### config.mk
export PLATFORM = asap7
export DESIGN_NAME = mmult_opt_mdc_ctrl_fsm_flat
export DESIGN_NICKNAME = d
export VERILOG_FILES = /design/src/rtl/mmult_opt_mdc_ctrl_fsm_if.sv /design/src/rtl/mmult_opt_mdc_ctrl_fsm.sv /design/src/flat_wrapper.sv
export SDC_FILE = /design/constraint.sdc
export NUM_CORES = 1
export LEC_CHECK = 0
export BUFFER_PORTS_ARGS = -buffer_cell BUFx4_ASAP7_75t_R
export CAP_MARGIN = 5
export CORE_UTILIZATION = 57
export CORNER = BC
export CTS_CLUSTER_SIZE = 12
export DETAILED_ROUTE_END_ITERATION = 7
export PLACE_DENSITY = 0.83
export SYNTH_ARGS = -nofsm -noshare
export SYNTH_HDL_FRONTEND = slang
export SYNTH_SLANG_ARGS = --single-unit
### constraint.sdc
# times in ps, capacitances in fF
create_clock -name clk_i -period 343 [get_ports clk_i]
set_input_delay 102.9 -clock clk_i [delete_from_list [all_inputs] [get_ports clk_i]]
set_output_delay 102.9 -clock clk_i [all_outputs]
set_load 0.5 [all_outputs]
### src/rtl/mmult_opt_mdc_ctrl_fsm_if.sv
// Handshake bundle between the mmult_opt_mdc controller and its streamers and engine.
// master = controller side, slave = streamer/engine side.
interface mmult_opt_mdc_ctrl_fsm_if #(
   parameter int ADDR_W = 32,
   parameter int CNT_W  = 11
);
   logic [1:0]        src_ready;
   logic              sink_ready;
   logic [1:0]        src_done;
   logic              sink_done;
   logic              eng_ready;
   logic              eng_done;
   logic [1:0]        src_req_start;
   logic              sink_req_start;
   logic [ADDR_W-1:0] in1_addr;
   logic [ADDR_W-1:0] in2_addr;
   logic [ADDR_W-1:0] out_r_addr;
   logic              eng_start;
   logic              eng_enable;
   logic              eng_clear;
   logic [CNT_W-1:0]  eng_cnt_limit;

   modport master (
      input  src_ready, sink_ready, src_done, sink_done, eng_ready, eng_done,
      output src_req_start, sink_req_start, in1_addr, in2_addr, out_r_addr,
             eng_start, eng_enable, eng_clear, eng_cnt_limit
   );

   modport slave (
      output src_ready, sink_ready, src_done, sink_done, eng_ready, eng_done,
      input  src_req_start, sink_req_start, in1_addr, in2_addr, out_r_addr,
             eng_start, eng_enable, eng_clear, eng_cnt_limit
   );
endinterface

### src/rtl/mmult_opt_mdc_ctrl_fsm.sv
// Purpose: sequences in1/in2 sources, out_r sink and engine over nb_iter tiles; optional watchdog via MMULT_OPT_MDC_WATCHDOG_EN.
// Latency: all outputs registered one cycle behind the state; start_i->start pulses >=2 cycles, last done->done_o 2 cycles.
// Backpressure: START holds until both sources, the sink and the engine are ready; done pulses are held sticky until consumed.
module mmult_opt_mdc_ctrl_fsm #(
   parameter int CNT_W       = 11,
   parameter int ITER_W      = 16,
   parameter int ADDR_W      = 32,
   parameter int WDOG_CYCLES = 65535
) (
   input  logic                  clk_i,
   input  logic                  rst_i,
   input  logic                  start_i,
   input  logic [ITER_W-1:0]     nb_iter_i,
   input  logic [ADDR_W-1:0]     in1_base_i,
   input  logic [ADDR_W-1:0]     in2_base_i,
   input  logic [ADDR_W-1:0]     out_r_base_i,
   input  logic [ADDR_W-1:0]     in1_stride_i,
   input  logic [ADDR_W-1:0]     in2_stride_i,
   input  logic [ADDR_W-1:0]     out_r_stride_i,
   input  logic [CNT_W-1:0]      cnt_limit_i,
   output logic [ITER_W-1:0]     iter_idx_o,
   output logic                  busy_o,
   output logic                  done_o,
   output logic                  error_o,
   mmult_opt_mdc_ctrl_fsm_if.master strm
);

   typedef enum logic [2:0] {
      IDLE,
      START,
      COMPUTE,
      WAIT,
      UPDATEIDX,
      TERMINATE
   } state_t;

   state_t state_q, state_nxt;

   logic [ITER_W-1:0] nb_iter_q;
   logic [ITER_W-1:0] iter_idx_q;
   logic [ADDR_W-1:0] in1_stride_q, in2_stride_q, out_r_stride_q;
   logic [ADDR_W-1:0] in1_addr_q, in2_addr_q, out_r_addr_q;
   logic [CNT_W-1:0]  cnt_limit_q;

   logic [1:0] src_sticky_q;
   logic       sink_sticky_q;
   logic       eng_sticky_q;

   logic [1:0] src_req_q;
   logic       sink_req_q;
   logic       eng_start_q;
   logic       eng_enable_q;
   logic       eng_clear_q;
   logic       busy_q;
   logic       done_q;

   logic       accept, fire, upd;
   logic       all_rdy;
   logic [1:0] src_seen;
   logic       sink_seen, eng_seen;
   logic       in_run;
   logic [ITER_W:0] iter_inc;
   logic       last_tile;

   if (WDOG_CYCLES < 1) begin : g_wdog_chk
      $error("WDOG_CYCLES must be at least 1");
   end

   // A done pulse in the same cycle as the check counts as already captured.
   assign src_seen  = src_sticky_q | strm.src_done;
   assign sink_seen = sink_sticky_q | strm.sink_done;
   assign eng_seen  = eng_sticky_q | strm.eng_done;
   assign all_rdy   = (strm.src_ready == 2'b11) && strm.sink_ready && strm.eng_ready;
   assign in_run    = (state_q == COMPUTE) || (state_q == WAIT);
   assign iter_inc  = {1'b0, iter_idx_q} + (ITER_W+1)'(1);
   assign last_tile = !(iter_inc < {1'b0, nb_iter_q});

`ifdef MMULT_OPT_MDC_WATCHDOG_EN
   localparam int WDOG_W = $clog2(WDOG_CYCLES + 1);
   logic [WDOG_W-1:0] wdog_cnt_q;
   logic              wdog_trip;
   logic              error_q;
`endif

   always_ff @(posedge clk_i) begin
      if (rst_i) state_q <= IDLE;
      else       state_q <= state_nxt;
   end

   always_comb begin
      state_nxt = state_q;
      accept    = 1'b0;
      fire      = 1'b0;
      upd       = 1'b0;
`ifdef MMULT_OPT_MDC_WATCHDOG_EN
      wdog_trip = 1'b0;
`endif
      case (state_q)
         IDLE: begin
            if (start_i) begin
               accept    = 1'b1;
               state_nxt = (nb_iter_i == '0) ? TERMINATE : START;
            end
         end
         START: begin
            if (all_rdy) begin
               fire      = 1'b1;
               state_nxt = COMPUTE;
            end
         end
         COMPUTE: begin
            if (eng_seen) state_nxt = WAIT;
         end
         WAIT: begin
            if ((&src_seen) && sink_seen) state_nxt = last_tile ? TERMINATE : UPDATEIDX;
         end
         UPDATEIDX: begin
            upd       = 1'b1;
            state_nxt = START;
         end
         TERMINATE: state_nxt = IDLE;
         default:   state_nxt = IDLE;
      endcase
`ifdef MMULT_OPT_MDC_WATCHDOG_EN
      // Watchdog abort overrides any normal progress out of COMPUTE/WAIT.
      if (in_run && (wdog_cnt_q == WDOG_W'(WDOG_CYCLES - 1))) begin
         wdog_trip = 1'b1;
         state_nxt = TERMINATE;
      end
`endif
   end

   always_ff @(posedge clk_i) begin
      if (rst_i) begin
         nb_iter_q      <= '0;
         iter_idx_q     <= '0;
         in1_stride_q   <= '0;
         in2_stride_q   <= '0;
         out_r_stride_q <= '0;
         in1_addr_q     <= '0;
         in2_addr_q     <= '0;
         out_r_addr_q   <= '0;
         cnt_limit_q    <= '0;
         src_sticky_q   <= 2'b00;
         sink_sticky_q  <= 1'b0;
         eng_sticky_q   <= 1'b0;
         src_req_q      <= 2'b00;
         sink_req_q     <= 1'b0;
         eng_start_q    <= 1'b0;
         eng_enable_q   <= 1'b0;
         eng_clear_q    <= 1'b0;
         busy_q         <= 1'b0;
         done_q         <= 1'b0;
      end else begin
         src_req_q    <= fire ? 2'b11 : 2'b00;
         sink_req_q   <= fire;
         eng_start_q  <= fire;
         eng_enable_q <= in_run;
         eng_clear_q  <= upd || (state_q == TERMINATE);
         busy_q       <= (state_q != IDLE);
         done_q       <= (state_q == TERMINATE);

         if (accept) begin
            nb_iter_q      <= nb_iter_i;
            iter_idx_q     <= '0;
            in1_stride_q   <= in1_stride_i;
            in2_stride_q   <= in2_stride_i;
            out_r_stride_q <= out_r_stride_i;
            in1_addr_q     <= in1_base_i;
            in2_addr_q     <= in2_base_i;
            out_r_addr_q   <= out_r_base_i;
            cnt_limit_q    <= cnt_limit_i;
         end else if (upd) begin
            iter_idx_q   <= iter_idx_q + ITER_W'(1);
            in1_addr_q   <= in1_addr_q + in1_stride_q;
            in2_addr_q   <= in2_addr_q + in2_stride_q;
            out_r_addr_q <= out_r_addr_q + out_r_stride_q;
         end

         // Pulses seen in START are dropped: nothing can finish before it is started.
         if (accept || upd) begin
            src_sticky_q  <= 2'b00;
            sink_sticky_q <= 1'b0;
            eng_sticky_q  <= 1'b0;
         end else if (in_run) begin
            src_sticky_q  <= src_seen;
            sink_sticky_q <= sink_seen;
            eng_sticky_q  <= eng_seen;
         end
      end
   end

`ifdef MMULT_OPT_MDC_WATCHDOG_EN
   always_ff @(posedge clk_i) begin
      if (rst_i) begin
         wdog_cnt_q <= '0;
         error_q    <= 1'b0;
      end else begin
         if (fire)        wdog_cnt_q <= '0;
         else if (in_run) wdog_cnt_q <= wdog_cnt_q + WDOG_W'(1);
         if (accept)         error_q <= 1'b0;
         else if (wdog_trip) error_q <= 1'b1;
      end
   end
   assign error_o = error_q;
`else
   assign error_o = 1'b0;
`endif

   assign strm.src_req_start  = src_req_q;
   assign strm.sink_req_start = sink_req_q;
   assign strm.eng_start      = eng_start_q;
   assign strm.eng_enable     = eng_enable_q;
   assign strm.eng_clear      = eng_clear_q;
   assign strm.eng_cnt_limit  = cnt_limit_q;
   assign strm.in1_addr       = in1_addr_q;
   assign strm.in2_addr       = in2_addr_q;
   assign strm.out_r_addr     = out_r_addr_q;
   assign iter_idx_o          = iter_idx_q;
   assign busy_o              = busy_q;
   assign done_o              = done_q;

endmodule

### src/flat_wrapper.sv
// flat-port wrapper written by rule: the top's interface ports become plain ports
module mmult_opt_mdc_ctrl_fsm_flat 
#(
   parameter int CNT_W       = 11,
   parameter int ITER_W      = 16,
   parameter int ADDR_W      = 32,
   parameter int WDOG_CYCLES = 65535
)
  (clk_i, rst_i, start_i, nb_iter_i, in1_base_i, in2_base_i, out_r_base_i, in1_stride_i, in2_stride_i, out_r_stride_i, cnt_limit_i, iter_idx_o, busy_o, done_o, error_o, strm_src_ready, strm_sink_ready, strm_src_done, strm_sink_done, strm_eng_ready, strm_eng_done, strm_src_req_start, strm_sink_req_start, strm_in1_addr, strm_in2_addr, strm_out_r_addr, strm_eng_start, strm_eng_enable, strm_eng_clear, strm_eng_cnt_limit);
  mmult_opt_mdc_ctrl_fsm_if #(.ADDR_W(ADDR_W), .CNT_W(CNT_W)) strm_i ();
  input  logic clk_i;
  input  logic rst_i;
  input  logic start_i;
  input  logic [ITER_W-1:0] nb_iter_i;
  input  logic [ADDR_W-1:0] in1_base_i;
  input  logic [ADDR_W-1:0] in2_base_i;
  input  logic [ADDR_W-1:0] out_r_base_i;
  input  logic [ADDR_W-1:0] in1_stride_i;
  input  logic [ADDR_W-1:0] in2_stride_i;
  input  logic [ADDR_W-1:0] out_r_stride_i;
  input  logic [CNT_W-1:0] cnt_limit_i;
  output logic [ITER_W-1:0] iter_idx_o;
  output logic busy_o;
  output logic done_o;
  output logic error_o;
  input wire logic [$bits(strm_i.src_ready)-1:0] strm_src_ready;
  input wire logic [$bits(strm_i.sink_ready)-1:0] strm_sink_ready;
  input wire logic [$bits(strm_i.src_done)-1:0] strm_src_done;
  input wire logic [$bits(strm_i.sink_done)-1:0] strm_sink_done;
  input wire logic [$bits(strm_i.eng_ready)-1:0] strm_eng_ready;
  input wire logic [$bits(strm_i.eng_done)-1:0] strm_eng_done;
  output wire logic [$bits(strm_i.src_req_start)-1:0] strm_src_req_start;
  output wire logic [$bits(strm_i.sink_req_start)-1:0] strm_sink_req_start;
  output wire logic [$bits(strm_i.in1_addr)-1:0] strm_in1_addr;
  output wire logic [$bits(strm_i.in2_addr)-1:0] strm_in2_addr;
  output wire logic [$bits(strm_i.out_r_addr)-1:0] strm_out_r_addr;
  output wire logic [$bits(strm_i.eng_start)-1:0] strm_eng_start;
  output wire logic [$bits(strm_i.eng_enable)-1:0] strm_eng_enable;
  output wire logic [$bits(strm_i.eng_clear)-1:0] strm_eng_clear;
  output wire logic [$bits(strm_i.eng_cnt_limit)-1:0] strm_eng_cnt_limit;
  assign strm_i.src_ready = strm_src_ready;
  assign strm_i.sink_ready = strm_sink_ready;
  assign strm_i.src_done = strm_src_done;
  assign strm_i.sink_done = strm_sink_done;
  assign strm_i.eng_ready = strm_eng_ready;
  assign strm_i.eng_done = strm_eng_done;
  assign strm_src_req_start = strm_i.src_req_start;
  assign strm_sink_req_start = strm_i.sink_req_start;
  assign strm_in1_addr = strm_i.in1_addr;
  assign strm_in2_addr = strm_i.in2_addr;
  assign strm_out_r_addr = strm_i.out_r_addr;
  assign strm_eng_start = strm_i.eng_start;
  assign strm_eng_enable = strm_i.eng_enable;
  assign strm_eng_clear = strm_i.eng_clear;
  assign strm_eng_cnt_limit = strm_i.eng_cnt_limit;
  mmult_opt_mdc_ctrl_fsm #(.CNT_W(CNT_W), .ITER_W(ITER_W), .ADDR_W(ADDR_W), .WDOG_CYCLES(WDOG_CYCLES)) u_core (.clk_i(clk_i), .rst_i(rst_i), .start_i(start_i), .nb_iter_i(nb_iter_i), .in1_base_i(in1_base_i), .in2_base_i(in2_base_i), .out_r_base_i(out_r_base_i), .in1_stride_i(in1_stride_i), .in2_stride_i(in2_stride_i), .out_r_stride_i(out_r_stride_i), .cnt_limit_i(cnt_limit_i), .iter_idx_o(iter_idx_o), .busy_o(busy_o), .done_o(done_o), .error_o(error_o), .strm(strm_i));
endmodule
==> results of run 1 <==
registers in the layout, indices dropped and copies added, names as in the netlist, 16 cells and up:
register	count
u_core.strm.in1_addr	32
u_core.in2_stride_q	32
u_core.out_r_stride_q	32
u_core.nb_iter_q	16
u_core.in1_stride_q	32
u_core.strm.in2_addr	32
u_core.strm.out_r_addr	32
u_core.iter_idx_o	16
final timing paths:
path,start,endpoint,cells after the start
hold reg to reg,u_core.strm.out_r_addr[31],u_core.strm.out_r_addr[31],2
hold / removal,out_r_base_i[22],u_core.strm.out_r_addr[22],2
setup / recovery,u_core.out_r_stride_q[1],u_core.strm.out_r_addr[28],12
setup reg to reg,u_core.out_r_stride_q[1],u_core.strm.out_r_addr[28],12
power by group through the flow:
stage,clock [mW],sequential [mW],combinational (mW)
3_3_place_gp,0,1.84,2.42
4_1_cts,1.06,1.81,2.45
2_1_floorplan,0,1.79,2.00
3_5_place_dp,0,1.84,2.44
6_report,1.05,1.81,2.46
5_1_grt,1.09,1.83,2.55
synthesized netlist by cell type (all sizes together):
library cell and instances:
DFFHQN 247, NAND2 204, INV 169, OR2 156
OA211 155, XOR2 117, OA21 112, BUF 106
AO21 102, MAJ 96, XNOR2 79, AND2 64
AO32 56, AND3 47, OAI21 41, OR3 39
NOR2 25, OR4 15, AO222 10, AO22 10
AND4 9, OA22 7, AO221 6, OR5 6
NAND3 5, AOI21 4, OA222 4, OA31 4
AOI211 3, FA 3, OA221 3, OAI22 3
AO211 2, AO31 2, AND5 1, OA33 1
TIELO 1
area by class of cell:
| class | count | area, um2 |
|---|---|---|
| Clock buffer | 53 | 8.558 |
| Clock inverter | 1 | 0.07290 |
| Inverter | 169 | 7.407 |
| Timing Repair Buffer | 390 | 40.12 |
| Fill cell | 2157 | 134.2 |
| Tie cell | 1 | 0.04374 |
| Sequential cell | 247 | 72.03 |
| Multi-Input combinational cell | 1391 | 155.3 |
| Tap cell | 152 | 4.432 |
metal layers:
metal / share of wire, % / GRT usage, % / wire [um] / vias to the layer above
M7: 0 / 0 / 0 / -
M6: 0 / 0 / 0 / 2
M5: 5.0 / 3.891 / 305 / 4
M4: 13 / 5.018 / 817 / 238
M3: 46 / 27.01 / 2767 / 1364
M2: 36 / 31.81 / 2178 / 10230
M1: - / - / - / 7251
logic make-up (layout without fill, tap and decap cells):
kind of cell               after synthesis  count (layout)
AOI/OAI and AO/OA                      525             525
xor gates and xnor gates               196             196
adders and majority gates               99              99
buffers and inverters                  275             613
DFF                                    247             247
other                                    1               1
and+or+nand+nor                        571             571
cells in the final DEF (no fill, tap or decap), types with 22 or more instances in the layout:
cell type	instances
BUFx4	363
OR3x1	34
OR2x2	155
AO21x1	102
MAJx2	96
BUFx3	22
NOR2x1	25
NAND2x1	204
XNOR2x2	78
BUFx8	27
AND2x2	64
OA211x2	155
XOR2x2	117
OA21x2	112
DFFHQNx1	247
AO32x1	56
AND3x1	46
INVx1	168
OAI21x1	41
stage by stage:
stage	setup WS [ps]	util, %
after global routing	16.10	68.21
after CTS	25.86	68.21
final	21.39	68.21
after floorplan	31.38	-
after global placement	29.81	66.16
after detailed placement	24.04	66.16
==> impl_metrics.json, run 1 <==
{
  "status": "complete, no violations",
  "totalPowerFinal_mw": 5.322,
  "place_area_um2": 279.3,
  "io_pins": 362,
  "fin_area_um2": 288.0,
  "period_minus_slack_ps": 321.6,
  "p_clk_share_pct": 19.7,
  "period_share_pct": 93.76,
  "drt_iter0_drc": 380,
  "core_um2": 422.2,
  "antenna_left": 0,
  "syn_avg_cell_area_um2": 0.1267,
  "synthAdderAreaFrac_pct": 5.445,
  "grtUsageTotal_pct": 13.84,
  "comb_power_share_pct": 46.3,
  "internal_power_mw": 3.545,
  "whs_ps": 44.81,
  "syn2layout_area_growth_pct": 18.70,
  "synth.yosys.warnings": 1,
  "synth_cell_types": 46,
  "critPathMaxStageDelay_ps": 41,
  "yosysTopAreaCell": "DFFHQNx1",
  "grt_max_degree": 91,
  "crit_chain": "INVx1 -> FAx1 -> MAJx2 -> OA221x2 -> OR5x1 -> NAND3x1 -> NAND3x1 -> OA31x2 -> OR4x1 -> OA211x2 -> XNOR2x2 -> OA21x2",
  "relSlewSlack_pct": 46.23,
  "start_kind": "flip-flop",
  "pwr-share-seq_pct": 34.1,
  "cp-end-kind": "flip-flop",
  "synth_compound_gate_area_share_pct": 24.53,
  "leakagePower_nw": 212.8,
  "syn_inst": 1914,
  "clk_pin_slew_ps": 13,
  "synthesis.area_um2": 242.6,
  "die_h_um": 22.63,
  "place_inst": 2350,
  "grt_pass1_wl_mm": 9.173,
  "r2r_slack_ps": 21,
  "crit_required_ps": 412,
  "dpl.hpwl_mm": 4.695,
  "synth_seq_area_share_pct": 29.69,
  "hold_viol": 0,
  "first_pass_iters": 4,
  "postCtsSetupBuffers": 0,
  "fin_skew_ps": 6.855,
  "synthSimpleGateAreaFrac_pct": 21.05,
  "worst_path_max_delay_cell": "DFFHQNx1",
  "clock_sinks": 247,
  "start_util_pct": 57.46,
  "die_area_um2": 512.1,
  "instances_no_fill": 2404,
  "holdBufCountCts": 0,
  "vias": 19090,
  "crit_path_max_fanout": 3,
  "first_global_vias": 17550,
  "io_buffers": 360,
  "drc": 0,
  "yosys-top-cells-area": "DFFHQNx1 30%, XOR2x2 7.7%, OA211x2 7.5%",
  "fin_nets": 2463,
  "synth_top_area_share_pct": 29.69,
  "timing.setup.tns_ps": 0,
  "pwr_density_cell_mw_per_mm2": 18480,
  "cts-buffers-inserted": 30,
  "cts.repair.resized": 0,
  "maxSlewViolCount": 0,
  "cp_common_cell": "NAND3x1",
  "syn-num-nets": 2147,
  "fmax_mhz": 3109,
  "synth-seq-cells": 247,
  "die_w_um": 22.63,
  "cts_max_path_buffers": 3,
  "sw_frac_of_total_pct": 33.40,
  "htree_levels": 1,
  "maxCapViolations": 0,
  "cp_top_family": "compound AO/OA/AOI/OAI gates",
  "n_antenna_cell": 0,
  "tightest_slew_ps": 172.1,
  "num_rows": 76,
  "root_buffer": "BUFx4",
  "wire_per_inst_um": 2.524,
  "clk_latency_ps": 80,
  "cts_tree": "built",
  "peakVddDrop_v": 0.007041,
  "synth_comb_area_leader": "compound AO/OA/AOI/OAI gates",
  "hp-class": "input port to flip-flop",
  "gp_congestion": 0.6037,
  "switchingPower_mw": 1.777,
  "synth_xor_xnor_area_share_pct": 12.96,
  "finalSetupViolCount": 0,
  "final_layout_size_suffix_gt1_share_pct": 56.17,
  "finalWirelength_mm": 6.068,
  "cp.arrival_ps": 391,
  "overflow": 0,
  "crit_type": "flip-flop to flip-flop",
  "rsz0062_at_grt": "no",
  "routed_via_density": 7.942,
  "worst-path-buf-inv": 1
}
Power figures use the tool's default switching activity.
==> run 2, diff against run 1 <==
Settings changed: ABC_AREA from default to 1, CORE_UTILIZATION 57 to 58, SKIP_LAST_GASP from default to 1.
==> run 2 against run 1 <==
Sequential share of layout area down 2.1 points. Synthesized area increased by 10%. Combinational power up 42%. Critical path depth decreased by 5. Clock-buffer cell count shrank 28. Wire length up 8.0%. Via count rose by 11%. First-iteration DRC count shrank 18%. Worst setup slack gained 31 ps.
==> impl_metrics.json, run 2 <==
{
  "synth-seq-cells": 247,
  "num_rows": 79,
  "worst_path_max_delay_cell": "AND3x1",
  "maxSlewViolCount": 0,
  "tightest_slew_ps": 109.3,
  "yosys-top-cells-area": "DFFHQNx1 27%, OAI21x1 9.6%, AOI21x1 7.0%",
  "critPathMaxStageDelay_ps": 55,
  "syn_inst": 2297,
  "finalSetupViolCount": 0,
  "clk_pin_slew_ps": 10,
  "routed_via_density": 7.599,
  "die_h_um": 23.46,
  "gp_congestion": 0.6154,
  "root_buffer": "BUFx8",
  "postCtsSetupBuffers": 0,
  "synthTopCellsByCount": "316 x INVx1, 247 x DFFHQNx1, 219 x OAI21x1, 213 x NOR2x1, 184 x OA21x2",
  "first_global_vias": 19900,
  "vias": 21160,
  "wl_m2_mm": 2.277,
  "timing.setup.tns_ps": 0,
  "htree_levels": 1,
  "die_area_um2": 550.2,
  "leakagePower_nw": 212.4,
  "cp.arrival_ps": 350,
  "core_um2": 456.1,
  "cts-buffers-inserted": 24,
  "layout_common_cells": "360 x BUFx4, 314 x INVx1, 247 x DFFHQNx1",
  "final_common_cell": "BUFx4",
  "maxCapViolations": 0,
  "synth_most_common_cell": "INVx1",
  "relSlewSlack_pct": 65.84,
  "hp-class": "flip-flop to flip-flop",
  "start_kind": "flip-flop",
  "yosys_most_used_dff": "DFFHQNx1",
  "crit_path_max_fanout": 16,
  "start_util_pct": 58.54,
  "final_core_util_pct": 68.81,
  "io_buffers": 360,
  "overflow": 0,
  "syn_avg_cell_area_um2": 0.1162,
  "finalWirelength_mm": 6.553,
  "yosysTopAreaCell": "DFFHQNx1",
  "first_pass_iters": 4,
  "period_minus_slack_ps": 290.4,
  "n_antenna_cell": 0,
  "io_pins": 362,
  "drt_iter0_drc": 312,
  "synth_cell_types": 40,
  "fmax_mhz": 3443,
  "synth.yosys.warnings": 1,
  "fin_nets": 2859,
  "status": "complete, no violations",
  "grt_pass1_wl_mm": 10.16,
  "syn2layout_area_growth_pct": 17.54,
  "crit_type": "flip-flop to flip-flop",
  "pwr_density_cell_mw_per_mm2": 20940,
  "grt_max_degree": 52,
  "period_share_pct": 84.67,
  "synthesis.area_um2": 267.0,
  "crit_required_ps": 403,
  "final_layout_size_suffix_gt1_share_pct": 36.98,
  "clk_latency_ps": 73,
  "dr_wl_m3_mm": 3.136,
  "die_w_um": 23.46,
  "hold_viol": 0,
  "synth_seq_area_share_pct": 26.97,
  "dr_wl_m4_um": 817,
  "grtUsageTotal_pct": 13.99,
  "peakVddDrop_v": 0.009130,
  "wire_per_inst_um": 2.354,
  "drc": 0,
  "synth_top_area_share_pct": 26.97,
  "cp_common_cell": "INVx1",
  "cts.repair.resized": 0,
  "holdBufCountCts": 0,
  "fin_skew_ps": 8.345,
  "ys_async_sr_fraction_pct": 0,
  "dpl.hpwl_mm": 5.309,
  "cts_tree": "built",
  "crit_chain": "INVx1 -> AND3x1 -> NOR2x1 -> BUFx3 -> INVx1 -> OA21x2 -> AO32x1",
  "rsz0062_at_grt": "no",
  "antenna_left": 0,
  "cp-end-kind": "flip-flop",
  "syn-num-nets": 2530,
  "clock_sinks": 247,
  "cts_max_path_buffers": 3
}
[run 2: cell count changes after synthesis, sizes merged, moves of 30 or more]
| cell | previous run | this run |
|---|---|---|
| XOR2 | 117 | 87 |
| OR2 | 156 | 3 |
| AOI21 | 4 | 161 |
| OA21 | 112 | 184 |
| OAI21 | 41 | 219 |
| AO21 | 102 | 168 |
| MAJ | 96 | 20 |
| OA211 | 155 | 26 |
| OR3 | 39 | 8 |
| INV | 169 | 326 |
| XNOR2 | 79 | 38 |
| AND2 | 64 | 157 |
| NOR2 | 25 | 218 |
[run 2: final cells by class]
type | instances | area (um2)
Tie cell | 1 | 0.04374
Clock buffer | 25 | 7.698
Timing Repair Buffer | 402 | 41.52
Clock inverter | 1 | 0.3791
Tap cell | 158 | 4.607
Inverter | 326 | 14.51
Fill cell | 2364 | 142.3
Sequential cell | 247 | 72.03
Multi-Input combinational cell | 1624 | 173.1
[run 2: per-layer routing]
layer | vias to the layer above | track usage [%]
M1 | 8237 | -
M3 | 1353 | 28.69
M7 | - | 0
M5 | 2 | 3.982
M2 | 11310 | 30.81
M6 | 0 | 0
M4 | 254 | 4.768
[run 2: stage by stage]
step	cell area [um2]	power (mW)	hold WS, ps	worst slack, ps	instances
after floorplan	267.0	4.802	37.14	62.33	2297
after global placement	305.8	5.459	39.49	33.02	2758
after detailed placement	305.8	5.499	39.58	29.53	2758
after CTS	313.9	6.571	39.83	56.02	2784
after global routing	313.9	6.771	40.66	43.54	2784
final	313.9	6.573	39.34	52.57	2784
[run 2: critical path, delay by kind of cell, from the launching register on]
kind	cells	cell delay, ps
buffers and inverters	3	92
AO/OA/AOI/OAI	2	41
flip-flops	1	50
AND/OR/NAND/NOR	2	86
[run 2: worst paths after layout]
check                          from                      end  slack [ps]  cells after the start
min reg2reg  u_core.in2_stride_q[4]   u_core.in2_stride_q[4]          39                      1
min          u_core.in2_stride_q[4]   u_core.in2_stride_q[4]          39                      1
max               u_core.state_q[2]  u_core.strm.in1_addr[2]          53                      7
max reg2reg       u_core.state_q[2]  u_core.strm.in1_addr[2]          53                      7
[run 2: kinds of logic after synthesis]
group | share of synthesized area [%]
simple gates | 22.55
xor+xnor | 7.513
flops | 26.97
fa+ha+maj | 1.212
other cells | 0.01638
buf+inv | 8.218
compound gates | 33.52
[run 2: report_power, final]
group          internal [mW]  switching (mW)  total (mW)
registers               1.65           0.344        2.00
logic                   1.69            1.80        3.49
clock network          0.646           0.438        1.08
==> run 3, diff against run 2 <==
Settings changed: ABC_AREA 1 to 0, CORE_UTILIZATION 58 to 57.
Clock period 343 ps to 290 ps, I/O delays scaled along.
==> run 3 against run 2 <==
The flow now finishes with violations (setup timing). Clock power rose by 10%. Final cell count fell by 9.3%. Register-to-register slack got worse by 69 ps. Wire length fell by 5.1%. Core utilization rose by 1.9 points. Non-clock buffer count rose by 107. Sequential power rose by 4%. Design area fell by 4.9%. Via count fell by 7.9%. Worst setup slack got worse by 69 ps. Clock skew fell by 2.6 ps. Combinational power fell by 10%. Largest power group unchanged.
==> impl_metrics.json, run 3 (synthesized netlist as in run 1, its figures left out) <==
{
  "fmax_mhz": 3264,
  "io_buffers": 360,
  "finalWirelength_mm": 6.217,
  "cp_common_cell": "NAND3x1",
  "routed_via_density": 7.719,
  "hold_viol": 0,
  "critPathMaxStageDelay_ps": 40,
  "grt_max_degree": 84,
  "failed_checks": "setup timing",
  "place_inst": 2460,
  "grtUsageTotal_pct": 14.19,
  "root_buffer": "BUFx4",
  "final_layout_size_suffix_gt1_share_pct": 58.73,
  "cp.arrival_ps": 374,
  "die_h_um": 22.63,
  "relSlewSlack_pct": 56.66,
  "r2r_cells": 12,
  "io_pins": 362,
  "clk_pin_slew_ps": 12,
  "maxSlewViolCount": 0,
  "start_kind": "flip-flop",
  "antenna_left": 0,
  "layout_setup_ws_ps": -16.34,
  "cp_num_cells": 12,
  "status": "finished with violations",
  "holdBufCountCts": 0,
  "num_rows": 76,
  "n_antenna_cell": 0,
  "fin_nets": 2582,
  "startpoint": "u_core.strm.out_r_addr[0]",
  "final_common_cell": "BUFx4",
  "drt_iter0_drc": 453,
  "final_core_util_pct": 70.70,
  "overflow": 0,
  "instances_no_fill": 2524,
  "die_w_um": 22.63,
  "syn2layout_area_growth_pct": 23.04,
  "first_pass_iters": 4,
  "period_minus_slack_ps": 306.3,
  "maxCapViolations": 0,
  "die_area_um2": 512.1,
  "crit_required_ps": 358,
  "worst_path_max_delay_cell": "DFFHQNx1",
  "fin_skew_ps": 5.727,
  "start_util_pct": 57.46,
  "dpl.hpwl_mm": 4.865,
  "gp_congestion": 0.6150,
  "crit_end": "u_core.strm.out_r_addr[28]",
  "r2r_slack_ps": -16,
  "vias": 19480,
  "layout_common_cells": "363 x BUFx4, 246 x DFFHQNx1, 204 x NAND2x1",
  "crit_type": "flip-flop to flip-flop",
  "dr_wl_m3_mm": 2.830,
  "wl_m2_mm": 2.226,
  "hp-class": "input port to flip-flop",
  "grt_pass1_wl_mm": 9.399,
  "post-place-ws_ps": -22.76,
  "finalSetupViolCount": 7,
  "cts_tree": "built",
  "clk_latency_ps": 77,
  "clock_sinks": 247,
  "htree_levels": 1,
  "cp-end-kind": "flip-flop",
  "peakVddDrop_v": 0.007140,
  "cp_top_family": "simple AND/OR/NAND/NOR gates",
  "rr_endpoint": "u_core.strm.out_r_addr[28]",
  "crit_path_max_fanout": 3,
  "crit_chain": "NOR2x1 -> FAx1 -> MAJx2 -> OA221x2 -> OR5x1 -> NAND3x1 -> NAND3x1 -> OA31x2 -> OR4x1 -> OA211x2 -> XNOR2x2 -> OA21x2",
  "pwr_density_cell_mw_per_mm2": 21450,
  "wire_per_inst_um": 2.463,
  "dr_wl_m4_um": 853,
  "cts_max_path_buffers": 3,
  "leakagePower_nw": 227.8,
  "core_um2": 422.2,
  "totalPowerFinal_mw": 6.403,
  "drc": 0,
  "tightest_slew_ps": 138.7,
  "first_global_vias": 18200,
  "cts-buffers-inserted": 30,
  "period_share_pct": 105.6,
  "rsz0062_at_grt": "yes",
  "worstReg2RegStart": "u_core.strm.out_r_addr[0]",
  "worst-path-buf-inv": 0
}
-- run 3: final cells by class --
type | count | area [um2]
Clock inverter | 2 | 0.1458
Tie cell | 1 | 0.04374
Tap cell | 152 | 4.432
Sequential cell | 247 | 72.04
Timing Repair Buffer | 509 | 50.94
Inverter | 169 | 7.480
Multi-Input combinational cell | 1391 | 155.3
Clock buffer | 53 | 8.092
Fill cell | 2169 | 123.7
-- run 3: what timing repair did --
action,CTS,global route
endpoints found under the setup margin,8,19
gates resized for setup,2,5
setup buffers,1,8
pin swaps,8,27
-- run 3: worst min path at each step --
stage,start,endpoint,cells after the start
6_report,rst_i,u_core.state_q[1],2
5_1_grt,rst_i,u_core.state_q[1],2
4_1_cts,rst_i,u_core.state_q[1],2
3_5_place_dp,u_core.strm.out_r_addr[31],u_core.strm.out_r_addr[31],2
3_3_place_gp,u_core.strm.in2_addr[31],u_core.strm.in2_addr[31],2
2_1_floorplan,u_core.state_q[2],u_core.state_q[1],2
-- run 3: power breakdown --
group | internal, mW | switching, mW | leakage [nW] | total, mW
Combinational | 1.79 | 1.34 | 181 | 3.13
Sequential | 1.76 | 0.316 | 40.1 | 2.08
Clock | 0.697 | 0.491 | 6.95 | 1.19
Total | 4.25 | 2.15 | 228 | 6.40
-- run 3: stage by stage --
stage	cell area (um2)	setup TNS, ps	hold slack [ps]
6_report	298.5	-49.40	27.04
3_5_place_dp	289.4	-117.3	49.81
5_1_grt	298.5	-101.7	21.83
3_3_place_gp	289.4	-76.01	48.97
2_1_floorplan	242.6	-66.83	47.34
4_1_cts	297.7	-40.90	23.61
-- run 3: layer usage --
metal	GRT usage, %	up-vias	share of wire, %
M3	27.85	1408	46
M2	32.55	10330	36
M6	0	2	0.016
M4	4.988	243	14
M1	-	7490	-
M7	0	-	0.097
M5	4.017	6	4.8
